<file path="src/rtl/axis_vlan_ingress_arbiter.sv">
`default_nettype none
// ============================================================================
// Module  : axis_vlan_ingress_arbiter
// Brief   : Frame-granular round-robin arbiter sharing one VLAN tag decoder
//           between NUM_PORTS AXI-Stream ingress ports. Optional stall timeout
//           is enabled with VLAN_INGRESS_ARB_TIMEOUT_EN.
// Revision: 1.0 - initial release
// ============================================================================
module axis_vlan_ingress_arbiter #(
  parameter int NUM_PORTS = 4,
  parameter int PORT_BITS = $clog2(NUM_PORTS),
  parameter int TIMEOUT   = 1024
) (
  input  logic                       clk,
  input  logic                       rst,
  input  logic [NUM_PORTS-1:0][31:0] axi_rx_tdata,
  input  logic [NUM_PORTS-1:0]       axi_rx_tvalid,
  input  logic [NUM_PORTS-1:0]       axi_rx_tlast,
  input  logic [NUM_PORTS-1:0]       axi_rx_tuser,
  output logic [NUM_PORTS-1:0]       axi_rx_tready,
  output logic [31:0]                axi_tx_tdata,
  output logic                       axi_tx_tvalid,
  output logic                       axi_tx_tlast,
  output logic                       axi_tx_tuser,
  input  logic                       axi_tx_tready,
  input  logic [NUM_PORTS-1:0][11:0] cfg_port_vlan,
  input  logic [NUM_PORTS-1:0]       cfg_drop_tagged,
  input  logic [NUM_PORTS-1:0]       cfg_drop_untagged,
  output logic [11:0]                port_vlan,
  output logic                       drop_tagged,
  output logic                       drop_untagged,
  output logic [PORT_BITS-1:0]       active_port,
  output logic                       busy
);

  if (NUM_PORTS < 2 || NUM_PORTS > 16 || TIMEOUT < 1 || TIMEOUT > 65535) begin : g_param_check
    $error("axis_vlan_ingress_arbiter: parameter out of range");
  end

  typedef enum logic [1:0] {
    S_IDLE    = 2'd0,
    S_FORWARD = 2'd1
`ifdef VLAN_INGRESS_ARB_TIMEOUT_EN
    , S_DISCARD = 2'd2
`endif
  } state_t;

  state_t               state_q, state_d;
  logic [PORT_BITS-1:0] rr_ptr_q, rr_ptr_d;
  logic [PORT_BITS-1:0] active_port_q, active_port_d;
  logic                 busy_q, busy_d;
  logic [11:0]          port_vlan_q, port_vlan_d;
  logic                 drop_tagged_q, drop_tagged_d;
  logic                 drop_untagged_q, drop_untagged_d;
`ifdef VLAN_INGRESS_ARB_TIMEOUT_EN
  localparam logic [15:0] TIMEOUT_CNT = 16'(TIMEOUT);
  logic [15:0]          stall_cnt_q, stall_cnt_d;
`endif

  logic                 req_found;
  logic [PORT_BITS-1:0] req_sel;
  logic [PORT_BITS-1:0] next_ptr;
  logic                 sel_valid;
  logic                 sel_last;

  // First requesting port at or after rr_ptr, wrapping around.
  always_comb begin : p_rr_search
    int cand;
    cand      = 0;
    req_found = 1'b0;
    req_sel   = rr_ptr_q;
    for (int k = 0; k < NUM_PORTS; k++) begin
      cand = (int'(rr_ptr_q) + k) % NUM_PORTS;
      if (!req_found && axi_rx_tvalid[cand[PORT_BITS-1:0]]) begin
        req_found = 1'b1;
        req_sel   = cand[PORT_BITS-1:0];
      end
    end
  end

  assign sel_valid = axi_rx_tvalid[active_port_q];
  assign sel_last  = axi_rx_tlast[active_port_q];
  assign next_ptr  = (active_port_q == PORT_BITS'(NUM_PORTS - 1)) ? '0
                   : active_port_q + PORT_BITS'(1);

  always_comb begin
    state_d         = state_q;
    rr_ptr_d        = rr_ptr_q;
    active_port_d   = active_port_q;
    busy_d          = busy_q;
    port_vlan_d     = port_vlan_q;
    drop_tagged_d   = drop_tagged_q;
    drop_untagged_d = drop_untagged_q;
`ifdef VLAN_INGRESS_ARB_TIMEOUT_EN
    stall_cnt_d     = stall_cnt_q;
`endif
    axi_rx_tready   = '0;
    axi_tx_tvalid   = 1'b0;
    axi_tx_tdata    = '0;
    axi_tx_tlast    = 1'b0;
    axi_tx_tuser    = 1'b0;

    unique case (state_q)
      S_IDLE: begin
        if (req_found) begin
          state_d         = S_FORWARD;
          active_port_d   = req_sel;
          busy_d          = 1'b1;
          port_vlan_d     = cfg_port_vlan[req_sel];
          drop_tagged_d   = cfg_drop_tagged[req_sel];
          drop_untagged_d = cfg_drop_untagged[req_sel];
`ifdef VLAN_INGRESS_ARB_TIMEOUT_EN
          stall_cnt_d     = '0;
`endif
        end
      end

      S_FORWARD: begin
`ifdef VLAN_INGRESS_ARB_TIMEOUT_EN
        if (stall_cnt_q == TIMEOUT_CNT) begin
          // Terminate the stalled frame with an errored tail beat.
          axi_tx_tvalid = 1'b1;
          axi_tx_tlast  = 1'b1;
          axi_tx_tuser  = 1'b1;
          if (axi_tx_tready) begin
            state_d     = S_DISCARD;
            stall_cnt_d = '0;
          end
        end else begin
          axi_tx_tvalid                = sel_valid;
          axi_tx_tdata                 = axi_rx_tdata[active_port_q];
          axi_tx_tlast                 = sel_last;
          axi_tx_tuser                 = axi_rx_tuser[active_port_q];
          axi_rx_tready[active_port_q] = axi_tx_tready;
          stall_cnt_d = sel_valid ? '0 : stall_cnt_q + 16'd1;
          if (sel_valid && sel_last && axi_tx_tready) begin
            state_d  = S_IDLE;
            rr_ptr_d = next_ptr;
            busy_d   = 1'b0;
          end
        end
`else
        axi_tx_tvalid                = sel_valid;
        axi_tx_tdata                 = axi_rx_tdata[active_port_q];
        axi_tx_tlast                 = sel_last;
        axi_tx_tuser                 = axi_rx_tuser[active_port_q];
        axi_rx_tready[active_port_q] = axi_tx_tready;
        if (sel_valid && sel_last && axi_tx_tready) begin
          state_d  = S_IDLE;
          rr_ptr_d = next_ptr;
          busy_d   = 1'b0;
        end
`endif
      end

`ifdef VLAN_INGRESS_ARB_TIMEOUT_EN
      S_DISCARD: begin
        axi_rx_tready[active_port_q] = 1'b1;
        if (sel_valid && sel_last) begin
          state_d  = S_IDLE;
          rr_ptr_d = next_ptr;
          busy_d   = 1'b0;
        end
      end
`endif

      default: state_d = S_IDLE;
    endcase
  end

  always_ff @(posedge clk or posedge rst) begin
    if (rst) begin
      state_q         <= S_IDLE;
      rr_ptr_q        <= '0;
      active_port_q   <= '0;
      busy_q          <= 1'b0;
      port_vlan_q     <= '0;
      drop_tagged_q   <= 1'b0;
      drop_untagged_q <= 1'b0;
`ifdef VLAN_INGRESS_ARB_TIMEOUT_EN
      stall_cnt_q     <= '0;
`endif
    end else begin
      state_q         <= state_d;
      rr_ptr_q        <= rr_ptr_d;
      active_port_q   <= active_port_d;
      busy_q          <= busy_d;
      port_vlan_q     <= port_vlan_d;
      drop_tagged_q   <= drop_tagged_d;
      drop_untagged_q <= drop_untagged_d;
`ifdef VLAN_INGRESS_ARB_TIMEOUT_EN
      stall_cnt_q     <= stall_cnt_d;
`endif
    end
  end

  assign port_vlan     = port_vlan_q;
  assign drop_tagged   = drop_tagged_q;
  assign drop_untagged = drop_untagged_q;
  assign active_port   = active_port_q;
  assign busy          = busy_q;

endmodule
`default_nettype wire

</file>
<file path="config.mk">
export PLATFORM = asap7
export DESIGN_NAME = axis_vlan_ingress_arbiter
export DESIGN_NICKNAME = d
export VERILOG_FILES = /design/src/rtl/axis_vlan_ingress_arbiter.sv
export SDC_FILE = /design/constraint.sdc
export NUM_CORES = 1
export LEC_CHECK = 0
export ABC_AREA = 1
export BUFFER_PORTS_ARGS = -buffer_cell BUFx2_ASAP7_75t_R
export CAP_MARGIN = 15
export CORE_ASPECT_RATIO = 1.75
export CORE_MARGIN = 2
export CORE_UTILIZATION = 49
export CORNER = BC
export DETAILED_ROUTE_END_ITERATION = 10
export PLACE_DENSITY = 0.9
export SLEW_MARGIN = 20
export SYNTH_ARGS = -nofsm -noshare
export SYNTH_HDL_FRONTEND = slang
export SYNTH_SLANG_ARGS = --single-unit
</file>
<file path="constraint.sdc">
# times in ps, capacitances in fF
create_clock -name clk -period 580 [get_ports clk]
set_clock_uncertainty 20 [all_clocks]
set_input_delay 58 -clock clk [delete_from_list [all_inputs] [get_ports clk]]
set_output_delay 58 -clock clk [all_outputs]
set_load 5 [all_outputs]
</file>
# Word-level counts from Yosys, hierarchy flattened
# Index checks and enable logic that the tools add are counted.
[op_classes]
n_addsub = 4
magnitude_cmp = 7
eq_ne = 4
mux = 43
bitwise = 1
reduce_logical = 15
[op_table]
columns = ["cell", "count"]
rows = [
  ["$bmux W32 S2", 1],
  ["$mux W32", 2],
  ["$bmux W12 S2", 1],
  ["$mux W1", 19],
  ["$bmux W1 S2", 9],
  ["$lt A2 B3 Y1 const B", 6],
  ["$mux W12", 1],
  ["$mux W2", 6],
  ["$logic_and A1 B1 Y1", 6],
  ["$reduce_and A2 Y1", 3],
  ["$add A2 B1 Y2 const B", 2],
  ["$add A2 B2 Y2 const B", 2],
  ["$and A4 B4 Y4", 1],
  ["$mux W4", 1],
  ["$ne A2 B2 Y1 const B", 2],
  ["$pmux W2 S2", 1],
  ["$logic_not A1 Y1", 3],
  ["$reduce_and A3 Y1", 1],
  ["$demux W1 S2", 1],
  ["$eq A2 B1 Y1 const B", 1],
  ["$eq A2 B2 Y1 const B", 1],
  ["$ge A2 B1 Y1 const B", 1],
  ["$logic_not A2 Y1", 1],
  ["$pmux W1 S2", 1],
  ["$reduce_bool A2 Y1", 1],
]
[totals]
reg_bits = 21
output_inout_bits = 56
wordCells = 81

# Logic depth before layout (Yosys ltp)
# Gate-level depths: netlist (run 1).
[logic_depth]
depth_word = 14
depth_mapped = 15
mapped_depth_nobuf = 13

# Worst setup path before layout (run 1)
# Ideal clock, no wire load.
[synth_timing]
kind = "reg2reg"
startpoint = "register rr_ptr_q[0]"
endpoint = "register port_vlan_q[2] (netlist: port_vlan[2])"
setup_time_ps = 15.1
arrival_ps = 247.6
t_required_ps = 544.9
slack_ps = 297.3
path_stages_with_launch = 14
n_path_buf = 3
cell_sequence = "DFFASRHQNx1 > BUFx6f > BUFx12f > NAND2x2 > INVx2 > OAI21x1 > NAND2x2 > NOR3x2 > NAND2x2 > NAND2x2 > BUFx6f > AND3x1 > OAI21x1 > AOI21x1"
[synth_via]
elab_chain_len = 14
[synth_rtl]
columns = ["element", "line_no", "rtl"]
rows = [
  ["from (decl)", "49", "logic [PORT_BITS-1:0] rr_ptr_q, rr_ptr_d;"],
  ["from (signal assigned)", "185", "rr_ptr_q <= rr_ptr_d;"],
  ["parallel branches: the longest is 14 deep, another holds $add A2 B1 Y2", "n/a", ""],
  ["to (signal assigned)", "188", "port_vlan_q <= port_vlan_d;"],
  ["to (decl)", "52", "logic [11:0] port_vlan_q, port_vlan_d;"],
]
# Parallel ways; which one is timed is not known. The select of a mux whose other input is x is not followed.
# A chain may end at the register's enable or synchronous reset.

# Worst setup path after layout (run 1)
[layout_timing]
startpoint = "register rr_ptr_q[0]"
endpoint = "register port_vlan_q[9] (netlist: port_vlan[9])"
# Same word-level chain as after synthesis.

==> reports/metrics.yaml, run 1 <==
root_buffer: "BUFx4"
whs_path_depth: 5
cp_slowest_cell: "DFFASRHQNx1"
cts_resized: 0
ys_top_cells_by_area: "AO22x1, DFFASRHQNx1, OAI21x1"
critPathKind: "register to register"
grt_max_degree: 40
end_kind: "register"
placed_cells: 745
first_pass_iters: 5
finalSetupTns_ps: 0
syn_avg_cell_area_um2: 0.120
finalSetupViolCount: 0
pin_count: 255
antenna_cells: 0
hp-class: "input pin to register"
synth_top_area_share: 0.177
cts_hold_buf: 0
cts_inserted_buffers: 3
overflow: 0
dp_hpwl_um: 1570
clk_pin_slew_ps: 17
timing.fmax_mhz: 2410
crit_top_cell: "NOR2x2"
ys_ff_latch: 19
grt_pass1_wl_um: 2690
die_y_um: 17.2
startpoint_type: "register"
dpl_cell_area_um2: 67.8
rsz0062_at_grt: "no"
wl_um: 1790
crit_chain: "INVx5 > NOR2x2 > NOR2x1 > INVx1 > OA21x2 > INVx1 > NAND2x2 > NOR2x2 > NOR2x2 > NAND2x1 > NAND2x1 > NOR2x1 > OAI21x1"
grt_pass1_vias: 4993
final_cell_mix: "BUFx2, AO22x1, OAI21x1"
finalHoldViolCount: 0
avgRoutedWirePerCell_um: 2.39
stdcell_area_um2: 68.4
status: "complete, no violations"
slew_headroom: 0.369
ys_seq_area_frac: 0.147
drt_iter0_markers: 87
vias: 5003
finalNetCount: 853
synth_cell_type_count: 29
arrival_ps: 421
crit_required_ps: 586
cts_setup_buffers: 0
die_x_um: 11.6
r2r_cells: 13
final_common_cell: "BUFx2"
cap_viol_max_count: 0
clk_latency_ps: 39
clock_path_buffers: 2
place_congestion: 0.576
coreArea_um2: 97.3
tritoncts: "built"
finalCritPeriodShare: 0.716
grt_usage: 0.104
finalMaxSlewViolations: 0
drt-vias-per-instance: 6.68
pre_cts_ws_ps: 171
syn_inst: 408
drc: 0
max_stage_delay_ps: 105
htreeDepth: 1
max_slew.worst_pin.slew_ps: 202
ys.warnings.count: 1
clkSinkCount: 19
initial_core_util: 0.504
layout_setup_ws_ps: 165
yosys.area.top_type: "AO22x1"
port_buffers: 254
syn_to_final_growth_pct: 39.5
antenna_left: 0
drive_above_1_share: 0.499
syn-cell-area_um2: 49.0
die-area_um2: 199
n_fill_cell: 528
fin_crit_ps: 415
num_rows: 48
cp_max_fo: 29
layoutNonFillerInstCount: 749
[state kept, by name (all words and copies together), names as in the netlist]
| name | count |
|---|---|
| active_port | 2 |
| busy | 1 |
| drop_untagged | 1 |
| port_vlan | 12 |
| drop_tagged | 1 |
| rr_ptr_q | 2 |
[Yosys cell counts]
cell type / instances
AND2x4: 1
BUFx3: 3
NOR2x1: 34
AND2x2: 3
NOR3x2: 1
TIEHIx1: 1
BUFx12f: 2
AO21x1: 13
AO21x2: 1
BUFx4f: 1
XNOR2x2: 1
NAND2x1: 42
BUFx6f: 8
XOR2x2: 1
INVx2: 5
NAND3x1: 18
AOI22x1: 3
INVx5: 1
INVx1: 26
BUFx2: 18
AO22x1: 66
AND3x1: 10
OAI21x1: 59
DFFASRHQNx1: 19
OA21x2: 40
NOR2x2: 3
AOI21x1: 18
NAND2x2: 9
NAND3x2: 1
[area by class of cell]
type / count / area [um2] / share of cell area
clock buffer: 4 / 0.539 / 0.00789
inverter: 32 / 1.53 / 0.0224
multi-input combinational: 324 / 36.9 / 0.539
sequential: 19 / 7.20 / 0.105
tap: 96 / 2.80 / 0.0409
tie: 19 / 0.831 / 0.0122
timing repair buffer: 255 / 18.6 / 0.272
[worst paths after layout]
check	startpoint	end	slack [ps]
min	cfg_port_vlan[44]	port_vlan[8]$_DFFE_PP0P_	21
max in group asynchronous	rst	drop_untagged$_DFFE_PP0P_	494
max reg2reg	rr_ptr_q[0]$_DFFE_PP0P_	port_vlan[9]$_DFFE_PP0P_	165
max	rr_ptr_q[0]$_DFFE_PP0P_	port_vlan[9]$_DFFE_PP0P_	165
min in group asynchronous	rst	port_vlan[4]$_DFFE_PP0P_	23
min reg2reg	port_vlan[7]$_DFFE_PP0P_	port_vlan[7]$_DFFE_PP0P_	27
[critical path, delay by kind of cell, from the launching register on]
family	cells	cell delay [ps]
and+or+nand+nor	8	180
DFF	1	105
buffers and inverters	3	53
AOI/OAI and AO/OA	2	34
[layer usage]
layer	vias up	global-route usage	wire length, um
M6	0	0	0
M7	-	0	0
M5	2	0.0709	197
M3	398	0.201	798
M2	2542	0.186	558
M4	135	0.0532	236
M1	1926	-	-
[through the flow]
stage / hold slack [ps] / utilization
2_1_floorplan: 25.3 / -
3_3_place_gp: 26.7 / 0.697
3_5_place_dp: 26.7 / 0.697
4_1_cts: 20.3 / 0.703
5_1_grt: 20.6 / 0.703
6_report: 20.5 / 0.703
[logic make-up after synthesis]
logic type | Yosys count | synth area share
and+or+nand+nor | 122 | 0.268
xor gates and xnor gates | 2 | 0.00654
DFF | 19 | 0.147
AOI/OAI and AO/OA | 200 | 0.477
buffers and inverters | 64 | 0.100
other | 1 | 0.000892
Power of run 1 is left out: the tool's default activity adds up to more than one toggle a clock period on the data nets, which glitch-free logic cannot reach.
==> inputs of run 2 (changes only) <==
Settings changed: ABC_AREA 1 to 0, CORE_UTILIZATION 49 to 43, PLACE_DENSITY 0.9 to 0.84.
Clock period 580 ps to 410 ps, I/O delays scaled along.
==> run 2 against run 1 <==
Sequential share of layout area increased by 1.1 points; cell count unchanged; non-clock buffer count increased by 5; design area down 9.4%; global-route usage fell by 0.83 points; core utilization fell by 5.7 points; synthesized cell count grew 0.74%; critical endpoint is now axi_tx_tdata[8]; largest cell class unchanged.
==> reports/metrics.yaml, run 2 <==
max_stage_delay_ps: 53  # was 105 ps
final_common_cell: "BUFx2"  # unchanged
syn_inst: 411  # was 408
yosys.area.top_type: "AO21x1"  # was AO22x1
place_congestion: 0.576  # about the same
port_buffers: 254  # unchanged
num_rows: 48  # unchanged
htreeDepth: 1  # unchanged
multi_input_area_um2: 30.6  # was 36.9 um2
cts_setup_buffers: 0  # unchanged
overflow: 0  # unchanged
pin_count: 255  # unchanged
syn-cell-area_um2: 42.3  # was 49.0 um2
finalSetupTns_ps: 0  # unchanged
finalHoldViolCount: 0  # unchanged
clkSinkCount: 19  # unchanged
finalNetCount: 853  # unchanged
crit_chain: "BUFx3 > AND2x2 > AO21x1 > OR2x2 > OA211x2 > BUFx2"  # was INVx5 > NOR2x2 > NOR2x1 > INVx1 > OA21x2 > INVx1 > NAND2x2 > NOR2x2 > NOR2x2 > NAND2x1 > NAND2x1 > NOR2x1 > OAI21x1
timing.fmax_mhz: 3010
clock_path_buffers: 2  # unchanged
drc: 0  # unchanged
ys_seq_area_frac: 0.170  # was 0.147
hp-class: "input pin to asynchronous set/reset pin"  # was input pin to register
cp_slowest_cell: "BUFx3"  # was DFFASRHQNx1
finalSetupViolCount: 0  # unchanged
wl_um: 1640  # was 1790 um
grt_usage: 0.0955  # was 0.104
regArea_um2: 7.20  # unchanged
cts_hold_buf: 0  # unchanged
finalMaxSlewViolations: 0  # unchanged
grt_pass1_vias: 4563  # was 4993
synthTopCellsByCount: "AO21x1, AND2x2, OA211x2"  # was AO22x1, OAI21x1, NAND2x1
grt_max_degree: 77  # was 40
wl_m2_um: 491  # was 558 um
first_pass_iters: 4  # was 5
drt-vias-per-instance: 6.25  # was 6.68
n_fill_cell: 576  # was 528
rsz0062_at_grt: "no"  # unchanged
cap_viol_max_count: 0  # unchanged
tritoncts: "built"  # unchanged
end_kind: "output port"  # was register
die_y_um: 17.1  # was 17.2 um
crit_required_ps: 349  # was 586 ps
root_buffer: "BUFx4"  # unchanged
slew_headroom: 0.471  # was 0.369
synth_cell_type_count: 24  # was 29
die-area_um2: 197  # was 199 um2
synth-async-reset-ratio: 1.00  # unchanged
ys.warnings.count: 1  # unchanged
status: "complete, no violations"  # unchanged
startpoint_type: "register"  # unchanged
p_per_area_nw_per_um2: 22600
synth-main-ff-cell: "DFFASRHQNx1"  # unchanged
yosysMostFrequentCell: "AO21x1"  # was AO22x1
finalCritPeriodShare: 0.810
arrival_ps: 271  # was 421 ps
fin_crit_ps: 332
drt_iter0_markers: 180  # was 87
p_leak_uw: 0.0375
initial_core_util: 0.442  # was 0.504
critPathKind: "register to output port"  # was register to register
synth_top_area_share: 0.262  # was 0.177
stdcell_area_um2: 62.0  # was 68.4 um2
dp_hpwl_um: 1410  # was 1570 um
cts_inserted_buffers: 3  # unchanged
cts_resized: 0  # unchanged
clk_latency_ps: 38  # was 39 ps
antenna_cells: 0  # unchanged
grt_pass1_wl_um: 2440  # was 2690 um
largest_reg_flops: 12  # unchanged
avgRoutedWirePerCell_um: 2.19  # was 2.39 um
cp_max_fo: 76  # was 29
ir_drop_mv: 4.83
max_slew.worst_pin.slew_ps: 169  # was 202 ps
final_cell_mix: "BUFx2, AO21x1, AND2x2"  # was BUFx2, AO22x1, OAI21x1
wl_m3_um: 708  # was 798 um
ys_ff_latch: 19  # unchanged
syn_avg_cell_area_um2: 0.103  # was 0.120 um2
ys_top_cells_by_area: "AO21x1, AND2x2, DFFASRHQNx1"  # was AO22x1, DFFASRHQNx1, OAI21x1
clk_pin_slew_ps: 16  # was 17 ps
syn_to_final_growth_pct: 46.3  # was 39.5%
antenna_left: 0  # unchanged
wl_m4_um: 254  # was 236 um
drive_above_1_share: 0.675  # was 0.499
coreArea_um2: 95.9  # was 97.3 um2
vias: 4678  # was 5003
die_x_um: 11.5  # was 11.6 um
dpl_cell_area_um2: 61.6  # was 67.8 um2
==> run 2: layout make-up <==
cell class | instances | share of cell area
Inverter | 24 | 0.0172
Timing Repair Buffer | 260 | 0.307
Sequential cell | 19 | 0.116
Multi-Input combinational cell | 327 | 0.494
Clock buffer | 4 | 0.00612
Tap cell | 96 | 0.0452
Tie cell | 19 | 0.0134
==> run 2: layer usage <==
metal / vias up / GRT usage / part of all wire
M7: - / 0 / 0
M6: 2 / 0 / 0
M5: 2 / 0.0633 / 0.11
M4: 132 / 0.0626 / 0.16
M3: 386 / 0.183 / 0.43
M2: 2268 / 0.163 / 0.30
M1: 1888 / - / -
==> run 2: worst max-delay path: cells and delay by family (launching register included) <==
kind | cells | cell delay (ps)
buf+inv | 2 | 74
compound gates | 2 | 41
flops | 1 | 46
simple gates | 2 | 52
==> run 2: per-stage QoR <==
| stage | util | hold WS [ps] | worst slack, ps | std cells | power, uW |
|---|---|---|---|---|---|
| after global placement | 0.642 | 39.2 | 125 | 745 | 1350 |
| after CTS | 0.646 | 7.70 | 87.6 | 749 | 1400 |
| after floorplan | - | 32.5 | 151 | 429 | 1130 |
| after detailed placement | 0.642 | 40.9 | 119 | 745 | 1360 |
| after global routing | 0.646 | 9.46 | 70.2 | 749 | 1450 |
| final | 0.646 | 7.16 | 77.9 | 749 | 1400 |
==> run 2: worst paths after layout <==
check | start | to | slack, ps | cells past startpoint
setup / recovery | active_port[1]$_DFFE_PP0P_ | axi_tx_tdata[8] | 78 | 6
setup reg to reg | active_port[0]$_DFFE_PP0P_ | rr_ptr_q[0]$_DFFE_PP0P_ | 110 | 8
min in group clk | cfg_port_vlan[30] | port_vlan[6]$_DFFE_PP0P_ | 13 | 3
max in group asynchronous | rst | rr_ptr_q[0]$_DFFE_PP0P_ | 342 | 2
hold reg to reg | rr_ptr_q[0]$_DFFE_PP0P_ | rr_ptr_q[0]$_DFFE_PP0P_ | 42 | 2
hold / removal | rst | port_vlan[9]$_DFFE_PP0P_ | 7 | 2
==> run 2: power by group <==
part	internal (uW)	switching [uW]
clock	20.7	21.6
combinational	590	621
sequential	127	17.2
total	738	660
==> run 2: cell families (layout without fill, tap and decap cells) <==
| kind of cell | count (synthesis) | in the layout | share of synthesized area |
|---|---|---|---|
| simple gates | 137 | 137 | 0.285 |
| xor+xnor | 1 | 1 | 0.00379 |
| buf+inv | 64 | 288 | 0.105 |
| other cells | 1 | 19 | 0.00103 |
| compound gates | 189 | 189 | 0.434 |
| flops | 19 | 19 | 0.170 |
Note: power is estimated with default switching activity, not from simulation.
==> inputs of run 3 (changes only) <==
Settings changed: CORE_UTILIZATION 43 to 39, PLACE_DENSITY 0.84 to 0.8.
Clock period 410 ps to 270 ps, I/O delays scaled along.
==> run 3 against run 2 <==
Critical endpoint is now axi_tx_tdata[26]; sequential power grew 52%; worst hold slack got worse by 6.5 ps; design area up 8.1%; global-route usage shrank 0.27 points; die area up 7.2%; sequential cell count unchanged; via count increased by 5.1%; sequential share of layout area shrank 0.87 points; largest cell class unchanged.
==> reports/metrics.yaml, run 3 (synthesis gave the netlist of run 2 again) <==
num_rows: 50  # was 48
finalHoldViolCount: 0  # unchanged
p_leak_uw: 0.0423  # was 0.0375 uW
final_cell_mix: "BUFx2, AO21x1, AND2x2"  # unchanged
hp-class: "input pin to register"  # was input pin to asynchronous set/reset pin
grt_usage: 0.0928  # was 0.0955
die_x_um: 11.9  # was 11.5 um
p_sw_uw: 1060  # was 660 uW
port_buffers: 254  # unchanged
initial_core_util: 0.403  # was 0.442
p_per_area_nw_per_um2: 35700  # was 22600 nW/um2
fin_crit_ps: 269
clock_path_buffers: 2  # unchanged
finalCritPeriodShare: 0.998
layout_setup_ws_ps: 0.650  # was 77.9 ps
pin_count: 255  # unchanged
drt-vias-per-instance: 6.29  # was 6.25
drt_iter0_markers: 129  # was 180
largest_reg_flops: 12  # unchanged
die-area_um2: 211  # was 197 um2
cap_viol_max_count: 0  # unchanged
pre_cts_ws_ps: 28.0  # was 119 ps
startpoint_type: "register"  # unchanged
grt_pass1_wl_um: 2520  # was 2440 um
overflow: 0  # unchanged
seqPwrFrac: 0.092  # was 0.103
swShare: 0.441  # was 0.472
drc: 0  # unchanged
slew_headroom: 0.634  # was 0.471
power_frac_comb: 0.872  # was 0.866
htreeDepth: 1  # unchanged
root_buffer: "BUFx4"  # unchanged
n_fill_cell: 579  # was 576
p_int_uw: 1340  # was 738 uW
finalMaxSlewViolations: 0  # unchanged
clkSinkCount: 19  # unchanged
end_kind: "output port"  # unchanged
first_pass_iters: 4  # unchanged
cp_max_fo: 31  # was 76
antenna_cells: 0  # unchanged
finalNetCount: 882  # was 853
timing.fmax_mhz: 3710
grt_pass1_vias: 4834  # was 4563
coreArea_um2: 105  # was 95.9 um2
vias: 4918  # was 4678
dp_hpwl_um: 1470  # was 1410 um
arrival_ps: 222  # was 271 ps
antenna_left: 0  # unchanged
max_slew.worst_pin.slew_ps: 117  # was 169 ps
utilization: 0.638  # was 0.646
cts_inserted_buffers: 3  # unchanged
drive_above_1_share: 0.689  # was 0.675
final_common_cell: "BUFx2"  # unchanged
syn_to_final_growth_pct: 58.2  # was 46.3%
crit_required_ps: 223  # was 349 ps
clk_pin_slew_ps: 17  # was 16 ps
tritoncts: "built"  # unchanged
grt_max_degree: 41  # was 77
clk_latency_ps: 39  # was 38 ps
die_y_um: 17.8  # was 17.1 um
finalSetupViolCount: 0  # unchanged
clkPwrFrac: 0.036  # was 0.030
regArea_um2: 7.20  # unchanged
critPathKind: "register to output port"  # unchanged
multi_input_area_um2: 30.8  # was 30.6 um2
avgRoutedWirePerCell_um: 2.23  # was 2.19 um
ir_drop_mv: 8.01  # was 4.83 mV
status: "complete, no violations"  # unchanged
wl_um: 1750  # was 1640 um
rsz0062_at_grt: "yes"  # was no
place_congestion: 0.576  # about the same
-- run 3: area by class of cell --
type                       instances  share of cell area
clock buffer                       4             0.00805
inverter                          24              0.0161
multi-input combinational        327               0.460
sequential                        19               0.108
tap                              100              0.0435
tie                               19              0.0124
timing repair buffer             289               0.352
-- run 3: power groups by stage --
| stage | Combinational, uW | Clock, uW | Sequential [uW] |
|---|---|---|---|
| finish | 2090 | 85.7 | 220 |
| global route | 2160 | 89.7 | 222 |
| CTS | 1900 | 86.9 | 223 |
| detailed placement | 1850 | 0 | 231 |
| global placement | 1830 | 0 | 230 |
| floorplan | 1490 | 0 | 221 |
-- run 3: through the flow --
stage	TNS (ps)	cell area [um2]	hold slack [ps]	total power (uW)	cells
2_1_floorplan	0	43.1	18.5	1710	429
6_report	0	67.0	0.636	2390	782
5_1_grt	-50.4	67.0	0.121	2470	782
3_3_place_gp	0	62.5	35.4	2060	757
3_5_place_dp	0	62.5	36.9	2080	757
4_1_cts	0	64.3	0.0242	2210	773
-- run 3: critical path, stage by stage (launching register included) --
cell and delay (ps):
DFFASRHQNx1 47, BUFx6f 20, INVx3 11, BUFx12f 18, AO21x1 20, OR2x2 15, OA211x2 25, BUFx3 18
-- run 3: final timing paths --
check	to	startpoint	cells past startpoint	slack, ps
worst min-delay path	drop_untagged$_DFFE_PP0P_	cfg_drop_untagged[2]	3	0.6
worst max-delay path	axi_tx_tdata[26]	active_port[1]$_DFFE_PP0P_	7	0.7
worst min register to register	rr_ptr_q[0]$_DFFE_PP0P_	rr_ptr_q[0]$_DFFE_PP0P_	2	41
worst max register to register	rr_ptr_q[0]$_DFFE_PP0P_	active_port[1]$_DFFE_PP0P_	8	27
max in group asynchronous	rr_ptr_q[0]$_DFFE_PP0P_	rst	3	205
min in group asynchronous	port_vlan[10]$_DFFE_PP0P_	rst	3	4
-- run 3: what timing repair did --
item / CTS / global route
hold buffers: 9 / 5
gates resized for setup: 7 / 74
hold endpoints to repair: 27 / 5
pin swaps: 0 / 14
endpoints found under the setup margin: 33 / 35
setup buffers: 2 / 3
cloned: 1 / 1
-- run 3: routing by layer --
layer	routed length (um)	track usage	share of wire	vias to the layer above
M1	-	-	-	1946
M2	515	0.161	0.29	2385
M3	770	0.178	0.44	439
M4	283	0.0611	0.16	148
M5	175	0.0575	0.10	0
M6	0	0	0	0
M7	0	0	0	-
